## src/rtl/alu_writeback_pkg.sv

```systemverilog
// Shared types, widths and helpers for the ALU writeback stage.
package alu_writeback_pkg;

    localparam int WIDTH = 16;   // datapath width
    localparam int ADDRW = 4;    // register-file address width
    localparam int OPW   = 5;    // opcode width, same encoding as the ALU
    localparam int CNTW  = 16;   // retired-op counter width

    // Bit positions inside the {Z,N,C,V} status word
    localparam int FLAG_Z = 3;
    localparam int FLAG_N = 2;
    localparam int FLAG_C = 1;
    localparam int FLAG_V = 0;

    // Opcodes at or above this value are not ALU-class and never touch the flags
    localparam logic [OPW-1:0] OP_NOFLAG_BASE = 5'h10;

    typedef logic [3:0] flags_t;

    // One buffered op: everything needed to write back and commit flags later
    typedef struct packed {
        logic [OPW-1:0]   opcode;
        logic [ADDRW-1:0] dest;
        logic             write_en;
        logic [WIDTH-1:0] result;
        flags_t           flags;
    } wb_entry_t;

    // Build the status word at capture time; Z is derived from the result itself
    function automatic flags_t make_flags(
        input logic [WIDTH-1:0] result,
        input logic             negative,
        input logic             carry,
        input logic             overflow
    );
        flags_t f;
        f         = 4'b0000;
        f[FLAG_Z] = (result == {WIDTH{1'b0}});
        f[FLAG_N] = negative;
        f[FLAG_C] = carry;
        f[FLAG_V] = overflow;
        return f;
    endfunction

    // True for ALU-class opcodes whose status is committed on retire
    function automatic logic commits_flags(input logic [OPW-1:0] opcode);
        return (opcode < OP_NOFLAG_BASE);
    endfunction

endpackage

```

## src/rtl/alu_writeback_if.sv

```systemverilog
// Bundle of the upstream op handshake and the register-file write port.
interface alu_writeback_if;
    import alu_writeback_pkg::*;

    // Upstream op handshake plus ALU outputs
    logic             in_valid;
    logic             in_ready;
    logic [OPW-1:0]   in_opcode;
    logic [ADDRW-1:0] in_dest;
    logic             in_write_en;
    logic [WIDTH-1:0] result;
    logic             carry;
    logic             negative;
    logic             overflow;
    logic             flush;

    // Register-file write port and status outputs
    logic             reg_write;
    logic [ADDRW-1:0] reg_addr;
    logic [WIDTH-1:0] reg_data;
    logic             reg_ready;
    flags_t           flags;
    logic [CNTW-1:0]  retire_count;

    // Driver side: issues ops and models the register file
    modport master (
        output in_valid, in_opcode, in_dest, in_write_en,
        output result, carry, negative, overflow, flush, reg_ready,
        input  in_ready, reg_write, reg_addr, reg_data, flags, retire_count
    );

    // Writeback stage side
    modport slave (
        input  in_valid, in_opcode, in_dest, in_write_en,
        input  result, carry, negative, overflow, flush, reg_ready,
        output in_ready, reg_write, reg_addr, reg_data, flags, retire_count
    );

endinterface

```

## src/rtl/alu_writeback_fifo2.sv

```systemverilog
// Two-entry op buffer with push/pop/flush; head entry is presented combinationally.
module alu_writeback_fifo2
    import alu_writeback_pkg::*;
(
    input  logic      clk,
    input  logic      rst,
    input  logic      push,
    input  logic      pop,
    input  logic      flush,
    input  wb_entry_t push_entry,
    output wb_entry_t head_entry,
    output logic      head_valid,
    output logic [1:0] count
);

    wb_entry_t  mem_r [2];
    logic       wr_ptr_r;
    logic       rd_ptr_r;
    logic [1:0] count_r;
    logic       push_ok_s;
    logic       pop_ok_s;

    // Qualify push/pop: flush overrides both, and full/empty are never over/under-run
    always_comb begin
        push_ok_s = 1'b0;
        pop_ok_s  = 1'b0;
        if (flush) begin
            push_ok_s = 1'b0;
            pop_ok_s  = 1'b0;
        end else begin
            push_ok_s = push && (count_r < 2'd2);
            pop_ok_s  = pop && (count_r != 2'd0);
        end
    end

    // Entry storage, written at the tail pointer on an accepted push
    always_ff @(posedge clk or posedge rst) begin
        if (rst) begin
            for (int i = 0; i < 2; i++) begin
                mem_r[i] <= '0;
            end
        end else if (push_ok_s) begin
            mem_r[wr_ptr_r] <= push_entry;
        end
    end

    // Pointers wrap modulo 2; occupancy tracks push/pop, flush empties everything
    always_ff @(posedge clk or posedge rst) begin
        if (rst) begin
            wr_ptr_r <= 1'b0;
            rd_ptr_r <= 1'b0;
            count_r  <= 2'd0;
        end else if (flush) begin
            wr_ptr_r <= 1'b0;
            rd_ptr_r <= 1'b0;
            count_r  <= 2'd0;
        end else begin
            if (push_ok_s) begin
                wr_ptr_r <= wr_ptr_r + 1'b1;
            end
            if (pop_ok_s) begin
                rd_ptr_r <= rd_ptr_r + 1'b1;
            end
            case ({push_ok_s, pop_ok_s})
                2'b10:   count_r <= count_r + 2'd1;
                2'b01:   count_r <= count_r - 2'd1;
                default: count_r <= count_r;
            endcase
        end
    end

    // Head view straight from storage; no bypass of the incoming entry
    always_comb begin
        head_entry = mem_r[rd_ptr_r];
        head_valid = (count_r != 2'd0);
        count      = count_r;
    end

endmodule

```

## src/rtl/alu_writeback.sv

```systemverilog
// Writeback stage behind the 16-bit ALU: buffers up to two ops, writes the
// register file in order, commits {Z,N,C,V} and counts retired ops.
module alu_writeback
    import alu_writeback_pkg::*;
(
    input  logic           clk,
    input  logic           rst,
    alu_writeback_if.slave bus
);

    localparam logic [CNTW-1:0] CNT_ONE = {{(CNTW-1){1'b0}}, 1'b1};

    wb_entry_t       in_entry_s;
    wb_entry_t       head_s;
    logic            head_valid_s;
    logic [1:0]      count_s;
    logic            in_ready_s;
    logic            accept_s;
    logic            retire_s;
    flags_t          flags_r;
    logic [CNTW-1:0] retire_count_r;

    // Package the incoming op, computing Z from the result at capture time
    always_comb begin
        in_entry_s.opcode   = bus.in_opcode;
        in_entry_s.dest     = bus.in_dest;
        in_entry_s.write_en = bus.in_write_en;
        in_entry_s.result   = bus.result;
        in_entry_s.flags    = make_flags(bus.result, bus.negative, bus.carry, bus.overflow);
    end

    // Handshake: ready depends only on occupancy; non-writing ops retire without the register file
    always_comb begin
        in_ready_s = 1'b0;
        accept_s   = 1'b0;
        retire_s   = 1'b0;
        if (rst) begin
            in_ready_s = 1'b0;
        end else begin
            in_ready_s = (count_s < 2'd2);
        end
        accept_s = bus.in_valid && in_ready_s;
        if (bus.flush) begin
            retire_s = 1'b0;
        end else begin
            retire_s = head_valid_s && (bus.reg_ready || !head_s.write_en);
        end
    end

    alu_writeback_fifo2 u_fifo (
        .clk        (clk),
        .rst        (rst),
        .push       (accept_s),
        .pop        (retire_s),
        .flush      (bus.flush),
        .push_entry (in_entry_s),
        .head_entry (head_s),
        .head_valid (head_valid_s),
        .count      (count_s)
    );

    // Commit flags of ALU-class ops as they retire; flush suppresses the commit
    always_ff @(posedge clk or posedge rst) begin
        if (rst) begin
            flags_r <= 4'b0000;
        end else if (retire_s && commits_flags(head_s.opcode)) begin
            flags_r <= head_s.flags;
        end else begin
            flags_r <= flags_r;
        end
    end

    // Count every retired op, wrapping at the counter width
    always_ff @(posedge clk or posedge rst) begin
        if (rst) begin
            retire_count_r <= {CNTW{1'b0}};
        end else if (retire_s) begin
            retire_count_r <= retire_count_r + CNT_ONE;
        end else begin
            retire_count_r <= retire_count_r;
        end
    end

    // Drive the register-file port from the buffered head; zeros when nothing is buffered
    always_comb begin
        bus.in_ready     = in_ready_s;
        bus.reg_write    = 1'b0;
        bus.reg_addr     = {ADDRW{1'b0}};
        bus.reg_data     = {WIDTH{1'b0}};
        bus.flags        = flags_r;
        bus.retire_count = retire_count_r;
        if (head_valid_s) begin
            bus.reg_write = head_s.write_en;
            bus.reg_addr  = head_s.dest;
            bus.reg_data  = head_s.result;
        end else begin
            bus.reg_write = 1'b0;
            bus.reg_addr  = {ADDRW{1'b0}};
            bus.reg_data  = {WIDTH{1'b0}};
        end
    end

endmodule

```

## src/flat_wrapper.sv

```systemverilog
// flat-port wrapper written by rule: the top's interface ports become plain ports
module alu_writeback_flat import alu_writeback_pkg::*;
  (clk, rst, bus_in_valid, bus_in_opcode, bus_in_dest, bus_in_write_en, bus_result, bus_carry, bus_negative, bus_overflow, bus_flush, bus_reg_ready, bus_in_ready, bus_reg_write, bus_reg_addr, bus_reg_data, bus_flags, bus_retire_count);
  alu_writeback_if bus_i ();
  input  logic clk;
  input  logic rst;
  input wire logic [$bits(bus_i.in_valid)-1:0] bus_in_valid;
  input wire logic [$bits(bus_i.in_opcode)-1:0] bus_in_opcode;
  input wire logic [$bits(bus_i.in_dest)-1:0] bus_in_dest;
  input wire logic [$bits(bus_i.in_write_en)-1:0] bus_in_write_en;
  input wire logic [$bits(bus_i.result)-1:0] bus_result;
  input wire logic [$bits(bus_i.carry)-1:0] bus_carry;
  input wire logic [$bits(bus_i.negative)-1:0] bus_negative;
  input wire logic [$bits(bus_i.overflow)-1:0] bus_overflow;
  input wire logic [$bits(bus_i.flush)-1:0] bus_flush;
  input wire logic [$bits(bus_i.reg_ready)-1:0] bus_reg_ready;
  output wire logic [$bits(bus_i.in_ready)-1:0] bus_in_ready;
  output wire logic [$bits(bus_i.reg_write)-1:0] bus_reg_write;
  output wire logic [$bits(bus_i.reg_addr)-1:0] bus_reg_addr;
  output wire logic [$bits(bus_i.reg_data)-1:0] bus_reg_data;
  output wire logic [$bits(bus_i.flags)-1:0] bus_flags;
  output wire logic [$bits(bus_i.retire_count)-1:0] bus_retire_count;
  assign bus_i.in_valid = bus_in_valid;
  assign bus_i.in_opcode = bus_in_opcode;
  assign bus_i.in_dest = bus_in_dest;
  assign bus_i.in_write_en = bus_in_write_en;
  assign bus_i.result = bus_result;
  assign bus_i.carry = bus_carry;
  assign bus_i.negative = bus_negative;
  assign bus_i.overflow = bus_overflow;
  assign bus_i.flush = bus_flush;
  assign bus_i.reg_ready = bus_reg_ready;
  assign bus_in_ready = bus_i.in_ready;
  assign bus_reg_write = bus_i.reg_write;
  assign bus_reg_addr = bus_i.reg_addr;
  assign bus_reg_data = bus_i.reg_data;
  assign bus_flags = bus_i.flags;
  assign bus_retire_count = bus_i.retire_count;
  alu_writeback u_core (.clk(clk), .rst(rst), .bus(bus_i));
endmodule
```

## config.mk

```make
export PLATFORM = asap7
export DESIGN_NAME = alu_writeback_flat
export DESIGN_NICKNAME = d
export VERILOG_FILES = /design/src/rtl/alu_writeback_pkg.sv /design/src/rtl/alu_writeback_if.sv /design/src/rtl/alu_writeback_fifo2.sv /design/src/rtl/alu_writeback.sv /design/src/flat_wrapper.sv
export SDC_FILE = /design/constraint.sdc
export NUM_CORES = 1
export LEC_CHECK = 0
export ABC_AREA = 1
export BUFFER_PORTS_ARGS = -buffer_cell BUFx2_ASAP7_75t_R
export CAP_MARGIN = 20
export CORE_MARGIN = 1.5
export CORE_UTILIZATION = 53
export CORNER = BC
export CTS_CLUSTER_DIAMETER = 50
export DETAILED_ROUTE_END_ITERATION = 7
export PLACE_DENSITY = 0.83
export SLEW_MARGIN = 5
export SYNTH_ARGS = -nofsm -noshare
export SYNTH_HDL_FRONTEND = slang
export SYNTH_SLANG_ARGS = --single-unit
export TNS_END_PERCENT = 100
```

## constraint.sdc

```tcl
# times in ps, capacitances in fF
create_clock -name clk -period 250 [get_ports clk]
set_input_delay 25 -clock clk [delete_from_list [all_inputs] [get_ports clk]]
set_output_delay 25 -clock clk [all_outputs]
set_load 2 [all_outputs]
```

After elaboration in Yosys (flattened, before gate mapping)
Cells that the tools add are included.
{ "word_totals": {"reg_bits": 84, "input_bits": 34, "output_inout_bits": 42, "word_cells": 61} }
{ "classes": {"addsub": 5, "order_cmp": 5, "eq_ne": 2, "n_mux": 19, "bitwise_logic": 2, "n_reduce_logical": 13} }
{ "op_table": {"columns": ["cell", "count"], "rows": [
  ["$mux 30", 4],
  ["$bwmux 60", 1],
  ["$demux 30 s1", 1],
  ["$add 16x1->16 const B", 1],
  ["$logic_not 16->1", 1],
  ["$mux 16", 1],
  ["$mux 1", 9],
  ["$logic_and 1x1->1", 6],
  ["$reduce_bool 2->1", 3],
  ["$lt 5x5->1 const B", 1],
  ["$ge 2x2->1 const B", 2],
  ["$mux 4", 1],
  ["$not 1->2", 2],
  ["$pmux 2 s2", 1],
  ["$reduce_bool 3->1", 1],
  ["$add 1x1->1 const B", 2],
  ["$add 2x1->2 const B", 1],
  ["$eq 2x1->1 const B", 1],
  ["$eq 2x2->1 const B", 1],
  ["$lt 2x1->1 const B", 1],
  ["$lt 2x2->1 const B", 1],
  ["$mux 2", 1],
  ["$sub 2x1->2 const B", 1],
  ["$logic_not 1->1", 1],
  ["$logic_or 1x1->1", 1]
]} }

Depth between registers and ports, before layout
Gate-level depths: netlist of the first run.
{ "depth": {"depth_word": 13, "mapped_depth": 8, "depth_no_buf": 8} }

Modules after synthesis
A second synthesis of the first run with hierarchy kept.
{ "unflattened": {"cells_unflattened": 502, "hier_area_um2": 69.867} }
{ "by_module_without_submodules": {"columns": ["mod", "n_inst", "cells_each", "area_per_inst_um2", "seq_area_each_um2"], "rows": [
  ["alu_writeback_fifo2", 1, 337, 48.989, 24.261],
  ["alu_writeback", 1, 165, 20.879, 7.582]
]} }

Worst setup path before layout of the first run
No wires, ideal clock.
{ "synth_path": {"path_kind": "input to register", "startpoint": "in rst", "endpoint": "reg u_core.u_fifo.mem_r[43] (netlist bit)", "setup_time_ps": 14.7, "arrival_time_ps": 193.8, "t_required_ps": 235.3, "slack_ps": 41.5, "stages": 6, "n_path_buf": 1, "path_cell_list": "INVx3 -> AND3x4 -> NAND2x2 -> NOR2x2 -> BUFx2 -> AO21x2"} }
{ "synth_via": {"elab_chain_cells": 4} }
{ "synth_lines": {"columns": ["element", "line", "source"], "rows": [
  ["start, declared", "flat_wrapper.sv:6", "input logic rst;"],
  ["$mux 1", "alu_writeback.sv:37", "if (rst) begin"],
  ["$logic_and 1x1->1", "alu_writeback.sv:42", "accept_s = bus.in_valid && in_ready_s;"],
  ["$logic_and 1x1->1", "alu_writeback_fifo2.sv:31", "push_ok_s = push && (count_r < 2'd2);"],
  ["$mux 1", "alu_writeback_fifo2.sv:27", "if (flush) begin"],
  ["end signal, assigned by index", "alu_writeback_fifo2.sv:43", "mem_r[wr_ptr_r] <= push_entry;"],
  ["end, declared", "alu_writeback_fifo2.sv:16", "wb_entry_t mem_r [2];"]
]} }
No other way between the ends.
A chain may end at the register's enable or synchronous reset.

Worst setup path in the final report of the first run
{ "layout_path": {"startpoint": "reg u_core.u_fifo.count_r[1] (netlist: u_core.u_fifo.count[1])", "endpoint": "out bus_reg_data[1]"} }
{ "layout_via": {"elab_chain_cells": 2} }
{ "layout_lines": {"columns": ["element", "line", "source"], "rows": [
  ["start, declared", "alu_writeback_fifo2.sv:19", "logic [1:0] count_r;"],
  ["start signal, assigned", "alu_writeback_fifo2.sv:65", "2'b10: count_r <= count_r + 2'd1;"],
  ["start signal, assigned", "alu_writeback_fifo2.sv:66", "2'b01: count_r <= count_r - 2'd1;"],
  ["start signal, assigned", "alu_writeback_fifo2.sv:67", "default: count_r <= count_r;"],
  ["$reduce_bool 2->1", "alu_writeback_fifo2.sv:75", "head_valid = (count_r != 2'd0);"],
  ["$mux 16", "alu_writeback.sv:92", "if (head_valid_s) begin"],
  ["end, declared", "flat_wrapper.sv:20", "output wire logic [$bits(bus_i.reg_data)-1:0] bus_reg_data;"]
]} }
No other way between the ends.

==> results.toml, run 1 <==
[setup_path]
arrival_ps = 205
cp_max_fo = 21
startpoint_type = "flip-flop"
r2r_start = "u_core.u_fifo.rd_ptr_r"
path_class = "reg2out"
r2r_slack_ps = 37
critPathCaptureType = "output pin"
cp.required_ps = 225
r2r_end = "u_core.u_fifo.count[1]"
rr_worst_depth = 9

[pwr]
combPwrFrac = 0.481
p_clk_frac = 0.109
p_int_mw = 1.35
vdd_drop_max_mv = 10.4
switching_power_mw = 0.857
leakagePower_nw = 32.4
seq_power_share = 0.410
cellPowerDensity_nw_per_um2 = 31000
switching_share = 0.388

[die]
die_w_microns = 13.4
rows = 38
dieHeight_microns = 13.4
fp.dieArea_sq_um = 181
core_sq_um = 107
start_util = 0.540
boundaryPins = 76

[clock_network]
clockBufferDepth = 2
clkTransAtPathRegs_ps = 27
cts_max_level = 3
cts_tree = "done"
postCtsSetupBuffers = 0
cts.sinks = 76
clock_latency_ps = 46
cts_root_buf = "BUFx2"
cts_buffers = 9

[detailed_routing]
drtIter0Drc = 105
routed_wl_microns = 1080
viasPerCell = 6.18
drc_errors = 0
wire_per_inst_microns = 1.68
ant_nets = 0
drtPass1Iterations = 3
num_vias = 3981

[synth]
ys_warn_count = 1
synth-seq-cells = 76
avgSynthCellArea_sq_um = 0.150
synth_commonest_cells = "NOR2x1, DFFASRHQNx1, AO21x1"
synth-xor-area-share = 0.0288
synth_top_area_cell = "DFFASRHQNx1"
synthMostInstantiatedCell = "NOR2x1"
seq_area_frac_synth = 0.499
syn_inst = 385
synth-compound-area-share = 0.200
yosysTopAreaCellShare = 0.499
yosysUniqueCellTypes = 29
async_flop_share = 1.00
synth_area_leaders = "DFFASRHQNx1, NOR2x1, AO21x1, AOI21x1, AO21x2"
synth_comb_area_leader = "simple AND/OR/NAND/NOR gates"
synth_top_flop_cell = "DFFASRHQNx1"
yosys.area_share.simple = 0.211
netlist_area_sq_um = 57.8
synth_fa_ha_area_frac = 0

[grt]
grt_max_degree = 40
grt_pass1_wl_microns = 1750
grt_pass1_vias = 3680
grt_overflow_total = 0
grtUsageTotal = 0.0732

[timing]
fmax_mhz = 4350
fin_skew_ps = 3.96
setup-tns-final_ps = 0
worst_slew_pin_slew_ps = 98.6
fin_crit_sh = 0.919
finalSetupViolations = 0
max-slew-margin-rel = 0.692
hold_violations = 0
slew_viol_final = 0
rsz0062_at_grt = "false"
setup_ws_ps = 20.2
finalCriticalPeriod_ps = 230

[min_path]
worstHoldStart = "bus_in_dest[1]"
hold_class = "in2reg"
whs_path_depth = 3
min_to = "u_core.u_fifo.mem_r[22]"

[placement]
dpl.hpwl_microns = 765
place.gp.congestion = 0.524
io_buffers = 71
pre_cts_slack_ps = 38.1

[layout]
diodes = 0
nets = 598
syn2layout_area_growth_pct = 23.4
drive_gt1_frac = 0.308

[status]
status = "complete, no violations"

[run]
drv_cap = 0
-- how the worst max path moves through the flow --
stage	from	end	slack (ps)	cells past startpoint
detailed placement	u_core.u_fifo.rd_ptr_r	u_core.u_fifo.count[1]	38	9
floorplan	rst	u_core.u_fifo.mem_r[43]	42	6
CTS	u_core.u_fifo.count[1]	bus_reg_data[1]	20	4
finish	u_core.u_fifo.count[1]	bus_reg_data[1]	20	4
global placement	u_core.u_fifo.rd_ptr_r	u_core.u_fifo.count[1]	41	9
global route	u_core.u_fifo.count[1]	bus_reg_data[0]	11	4
-- metrics by stage --
step,util,hold slack [ps],std cells,total power [mW],cell area [sq um]
floorplan,-,27.9,460,1.76,61.0
global placement,0.631,41.0,597,1.96,67.5
detailed placement,0.634,41.4,598,1.97,67.8
CTS,0.663,1.30,638,2.22,70.9
global route,0.667,-0.0917,644,2.29,71.3
finish,0.667,1.72,644,2.21,71.3
-- final cells by class --
| cell class | instances | area (sq um) |
|---|---|---|
| clock inverters | 1 | 0.102 |
| inverters | 37 | 1.71 |
| flip-flops and latches | 76 | 28.8 |
| fillers | 533 | 35.6 |
| clock buffers | 14 | 1.12 |
| tie cells | 76 | 3.32 |
| repair buffers | 111 | 8.63 |
| well taps | 76 | 2.22 |
| multi-input cells | 253 | 25.4 |
-- layer usage --
metal,global-route usage,up-vias,routed length [microns]
M2,0.168,2164,406
M4,0.0288,49,114
M5,0.0214,0,39
M1,-,1520,-
M3,0.141,248,523
M7,0,-,0
M6,0,0,0
-- logic make-up after synthesis --
logic type | after synthesis
other | 1
xor gates and xnor gates | 10
DFF | 76
buffers and inverters | 55
and+or+nand+nor | 126
AOI/OAI and AO/OA | 117
-- worst max-delay path: stages, from the launching register on --
cell and delay [ps]:
DFFASRHQNx1 58, AND2x2 40, AO21x1 26, AOI21x1 12, BUFx2 18
-- layout by cell type (no fill, tap or decap), drive strengths merged --
cell       netlist  routed
AO21            80      80
BUF             18     125
NOR2            81      81
INV             37      38
AND3             6       6
OAI21            3       3
AND4             1       1
NOR3             1       1
AOI21           30      30
TIEHI            1      76
NAND3            5       5
NAND2           19      19
AND2             7       7
OA21             4       4
OR3              1       1
XOR2            10      10
DFFASRHQN       76      76
OR4              5       5
-- power by group through the flow --
| stage | Combinational [mW] | Sequential (mW) | Clock, mW |
|---|---|---|---|
| 2_1_floorplan | 0.861 | 0.901 | 0 |
| 3_3_place_gp | 1.04 | 0.915 | 0 |
| 3_5_place_dp | 1.05 | 0.919 | 0 |
| 5_1_grt | 1.11 | 0.918 | 0.258 |
| 6_report | 1.06 | 0.905 | 0.240 |
| 4_1_cts | 1.07 | 0.905 | 0.243 |
-- sequential cells by signal (all words and copies together), names as in the netlist --
register,count
u_core.u_fifo.rd_ptr_r,1
u_core.u_fifo.count,2
u_core.u_fifo.mem_r,52
u_core.u_fifo.wr_ptr_r,1
u_core.bus.flags,4
u_core.bus.retire_count,16
-- what timing repair did --
item | 4_1_cts | 5_1_grt
hold endpoints to repair | 50 | 8
resized for setup | 0 | 0
hold buffers | 25 | 6
No activity file was read; power rests on OpenSTA's default activity.
==> run 2, diff against run 1 <==
--- a/config.mk
+++ b/config.mk
@@ -13,9 +13,12 @@
 export CORNER = BC
 export CTS_CLUSTER_DIAMETER = 50
 export DETAILED_ROUTE_END_ITERATION = 7
-export PLACE_DENSITY = 0.83
+export GPL_TIMING_DRIVEN = 0
+export PLACE_DENSITY = 0.82
 export SLEW_MARGIN = 5
 export SYNTH_ARGS = -nofsm -noshare
 export SYNTH_HDL_FRONTEND = slang
+export SYNTH_HIERARCHICAL = 1
+export SYNTH_MINIMUM_KEEP_SIZE = 0
 export SYNTH_SLANG_ARGS = --single-unit
 export TNS_END_PERCENT = 100
==> results.toml, run 2 <==
[setup_path]
path_class = "reg2reg"
critPathCaptureType = "flip-flop"
path_delay_family = "buffers and inverters"
critPathMaxStageDelay_ps = 41
cp_num_buf_inv = 4
startpoint_type = "flip-flop"
path_common_cell = "NOR2x1"
cp.required_ps = 284
critical-path-slowest-cell = "DFFASRHQNx1"
arrival_ps = 272
cp_max_fo = 8
path_cells = "BUFx2, BUFx3, NOR2x1, AO21x1, INVx1, NOR2x1, NOR2x2, BUFx3, NAND2x1, NOR2x1, XOR2x2"

[layout]
final_common_cell = "BUFx2"
top_register = "u_core/u_fifo/mem_r"
largest_register_ffs = 52
drive_gt1_frac = 0.298
n_fill_cell = 578
seqCellArea_sq_um = 28.8
diodes = 0
utilization = 0.671
syn2layout_area_growth_pct = 23.4
final_cell_mix = "BUFx2, NOR2x1, DFFASRHQNx1, TIEHIx1, INVx1"
multiInputGateArea_sq_um = 30.3
nets = 686

[clock_network]
clkTransAtPathRegs_ps = 18
cts.sinks = 76
cts_root_buf = "BUFx4"
clockBufferDepth = 2
cts_max_level = 3
cts_tree = "done"
clock_latency_ps = 47
cts_buffers = 9

[detailed_routing]
drc_errors = 0
wire_per_inst_microns = 1.71
wl_m3_microns = 632
drtIter0Drc = 75
num_vias = 4464
routed_wl_microns = 1260
route.m4.wl_microns = 131
drtPass1Iterations = 3
drt-m2-wl_microns = 452
ant_nets = 0
viasPerCell = 6.06

[timing]
setup_ws_ps = 12.1
max-slew-margin-rel = 0.610
fin_crit_sh = 0.952
setup-tns-final_ps = 0
finalSetupViolations = 0
slew_viol_final = 0
hold_violations = 0
fmax_mhz = 4200
fin_skew_ps = 2.87
rsz0062_at_grt = "false"
finalCriticalPeriod_ps = 238
worst_slew_pin_slew_ps = 125

[die]
rows = 40
fp.dieArea_sq_um = 196
start_util = 0.543
core_sq_um = 118
dieHeight_microns = 14.0
boundaryPins = 76
die_w_microns = 14.0

[placement]
io_buffers = 71
dpl.hpwl_microns = 954
pre_cts_slack_ps = -12.3
place.gp.congestion = 0.530

[grt]
grt_max_degree = 39
grt.busiest_layer = "M2"
gr-usage-m4 = 0.0238
grtUsageTotal = 0.0817
grt_overflow_total = 0
grt_use_m2 = 0.179
grt_pass1_wl_microns = 2080
grt_pass1_vias = 4347
grtUsagem3 = 0.168

[min_path]
hold_class = "in2reg"

[pwr]
cellPowerDensity_nw_per_um2 = 28200
leakagePower_nw = 40.7
vdd_drop_max_mv = 11.6
power_mw = 2.24

[synth]
ys_warn_count = 34
avgSynthCellArea_sq_um = 0.138
netlist_area_sq_um = 64.3
syn_inst = 466

[status]
status = "complete, no violations"

[run]
drv_cap = 0
run 2: through the flow:
step | cell area [sq um] | std cells | hold WS (ps)
6_report | 79.4 | 737 | 1.83
2_1_floorplan | 67.6 | 540 | 26.5
3_3_place_gp | 75.1 | 691 | 39.1
5_1_grt | 79.4 | 737 | 0.562
4_1_cts | 79.3 | 737 | 0.889
3_5_place_dp | 75.4 | 692 | 39.4
run 2: per-layer routing:
layer	part of all wire	vias up
M1	-	1719
M2	0.36	2411
M3	0.50	284
M4	0.10	50
M5	0.033	0
M6	0	0
M7	0	-
run 2: worst register-to-register path, delay by kind of cell (launching register included):
kind	cells	stage delay [ps]
compound gates	1	21
xor+xnor	1	27
flops	1	41
simple gates	5	60
buf+inv	4	76
run 2: what timing repair did:
action	4_1_cts	5_1_grt
hold buffers	26	0
hold endpoints to repair	68	0
endpoints found under the setup margin	3	22
setup buffers	3	0
pin swaps	0	0
gates resized for setup	0	2
run 2: cell type report:
class	instances	share of cell area
multi-input cells	299	0.382
tie cells	76	0.0419
clock inverters	3	0.00294
plain buffers	24	0.0290
flip-flops and latches	76	0.363
inverters	65	0.0365
repair buffers	101	0.0964
clock buffers	13	0.0191
well taps	80	0.0294
run 2: final timing paths:
path | to | cells past startpoint | slack [ps] | from
worst max-delay path | u_core/bus.retire_count[2] | 11 | 12 | u_core/u_fifo/rd_ptr_r
worst min-delay path | u_core/u_fifo/mem_r[52] | 4 | 2 | bus_in_dest[1]
worst max register to register | u_core/bus.retire_count[2] | 11 | 12 | u_core/u_fifo/rd_ptr_r
worst min register to register | u_core/u_fifo/mem_r[40] | 1 | 39 | u_core/u_fifo/mem_r[40]
max in group asynchronous | u_core/u_fifo/mem_r[53] | 4 | 190 | rst
min in group asynchronous | u_core/u_fifo/count[1] | 3 | 3 | rst
run 2: power by group:
part	leakage, nW	internal [mW]	switching [mW]
Clock	1.35	0.151	0.162
Sequential	9.31	0.701	0.168
Combinational	30.0	0.515	0.543
Total	40.7	1.37	0.872
==> run 3, diff against run 2 <==
--- a/config.mk
+++ b/config.mk
@@ -13,7 +13,6 @@
 export CORNER = BC
 export CTS_CLUSTER_DIAMETER = 50
 export DETAILED_ROUTE_END_ITERATION = 7
-export GPL_TIMING_DRIVEN = 0
 export PLACE_DENSITY = 0.82
 export SLEW_MARGIN = 5
 export SYNTH_ARGS = -nofsm -noshare
==> results.toml, run 3 (synthesis gave the netlist of run 2 again) <==
[setup_path]
startpoint_type = "flip-flop"
cp.required_ps = 225
cp_num_buf_inv = 2
cp.depth = 5
critPathCaptureType = "output pin"
path_cells = "BUFx4f, NOR2x1, AO21x1, AND2x2, BUFx2"
path_delay_family = "flip-flops"
rr_worst_depth = 11
path_class = "reg2out"
r2r_end = "u_core/u_fifo/count[0]"
r2r_slack_ps = 24
cp_max_fo = 40
critPathMaxStageDelay_ps = 53
r2r_start = "u_core/u_fifo/rd_ptr_r"
arrival_ps = 217
critical-path-slowest-cell = "DFFASRHQNx1"

[pwr]
cellPowerDensity_nw_per_um2 = 28400
vdd_drop_max_mv = 13.8
leakagePower_nw = 38.7
power_mw = 2.21

[detailed_routing]
drtPass1Iterations = 3
viasPerCell = 5.82
routed_wl_microns = 1120
route.m4.wl_microns = 113
wl_m3_microns = 556
wire_per_inst_microns = 1.56
ant_nets = 0
num_vias = 4178
drtIter0Drc = 113
drt-m2-wl_microns = 415
drc_errors = 0

[placement]
place.gp.congestion = 0.525
io_buffers = 71
pre_cts_slack_ps = 29.0
dpl.hpwl_microns = 848
placedCellCount = 677

[timing]
finalCriticalPeriod_ps = 242
worst_slew_pin_slew_ps = 142
finalSetupViolations = 0
fin_crit_sh = 0.968
setup-tns-final_ps = 0
rsz0062_at_grt = "false"
slew_viol_final = 0
fin_skew_ps = 3.21
hold_violations = 0
max-slew-margin-rel = 0.555
fmax_mhz = 4130
setup_ws_ps = 8.11

[clock_network]
clock_latency_ps = 47
clkTransAtPathRegs_ps = 17
cts_max_level = 3
cts_root_buf = "BUFx4"
cts_buffers = 9
cts.sinks = 76
cts_tree = "done"
postCtsSetupBuffers = 0
clockBufferDepth = 2

[grt]
gr-usage-m4 = 0.0266
grtUsagem3 = 0.144
grt_use_m2 = 0.162
grt_overflow_total = 0
grtUsageTotal = 0.0729
grt_pass1_vias = 4094
grt_pass1_wl_microns = 1900
grt_max_degree = 57
grt.busiest_layer = "M2"

[die]
boundaryPins = 76
rows = 40
dieHeight_microns = 14.0
die_w_microns = 14.0
core_sq_um = 118
fp.dieArea_sq_um = 196
start_util = 0.543

[layout]
syn2layout_area_growth_pct = 20.7
drive_gt1_frac = 0.274
instances_no_fill = 718
nets = 667
top_register = "u_core/u_fifo/mem_r"
diodes = 0
largest_register_ffs = 52
final_cell_mix = "NOR2x1, BUFx2, DFFASRHQNx1, TIEHIx1, INVx1"
final_common_cell = "NOR2x1"

[min_path]
worstHoldStart = "bus_in_dest[2]"
min_to = "u_core/u_fifo/mem_r[53]"
hold_class = "in2reg"
whs_path_depth = 4

[run]
drv_cap = 0

[status]
status = "complete, no violations"
run 3: cell count changes in the layout (fill, tap and decap cells not counted), moves of 2 or more:
cell    before  now
BUFx3        7    4
BUFx4f       3    1
BUFx2      110   98
INVx3        2    0
run 3: timing repair:
item,in CTS,in global routing
hold endpoints to repair,50,0
gates resized for setup,0,2
setup endpoints to repair,0,15
hold buffers,25,0
run 3: tightest hold or removal path, delay by kind of cell:
| family | cells | cell delay [ps] |
|---|---|---|
| buffers and inverters | 2 | 24 |
| and+or+nand+nor | 1 | 8 |
| AOI/OAI and AO/OA | 1 | 5 |
run 3: final cells by class:
class                   count  area, sq um
well taps                  80         2.33
repair buffers            106         8.19
clock inverters             2        0.190
tie cells                  76         3.32
fillers                   613         40.8
inverters                  65         2.89
flip-flops and latches     76         28.8
multi-input cells         299         30.3
clock buffers              14         1.65
run 3: worst max path at each step:
stage,start,slack (ps),end
2_1_floorplan,u_core/u_fifo/rd_ptr_r,8,u_core/u_fifo/count[0]
3_3_place_gp,u_core/u_fifo/rd_ptr_r,32,u_core/u_fifo/count[0]
3_5_place_dp,u_core/u_fifo/rd_ptr_r,29,u_core/u_fifo/count[0]
4_1_cts,u_core/u_fifo/rd_ptr_r,2,bus_reg_data[15]
5_1_grt,u_core/u_fifo/count[1],0.8,bus_reg_addr[2]
6_report,u_core/u_fifo/rd_ptr_r,8,bus_reg_data[15]
run 3: metrics by stage:
stage                     hold slack (ps)  utilization  cell area (sq um)
final                                2.75        0.656               77.6
after global routing                0.126        0.656               77.6
after CTS                            1.25        0.656               77.6
after detailed placement             39.5        0.625               73.9
after global placement               39.1        0.625               73.9
after floorplan                      26.5            -               67.6
run 3: power by group:
| group | switching (mW) | total (mW) | internal (mW) |
|---|---|---|---|
| Sequential | 0.167 | 0.869 | 0.701 |
| Combinational | 0.521 | 1.01 | 0.490 |
| Clock | 0.162 | 0.326 | 0.164 |
run 3: per-layer routing:
layer / part of all wire / up-vias
M6: 0 / 0
M4: 0.10 / 40
M2: 0.37 / 2241
M5: 0.033 / 0
M7: 0 / -
M1: - / 1683
M3: 0.50 / 214
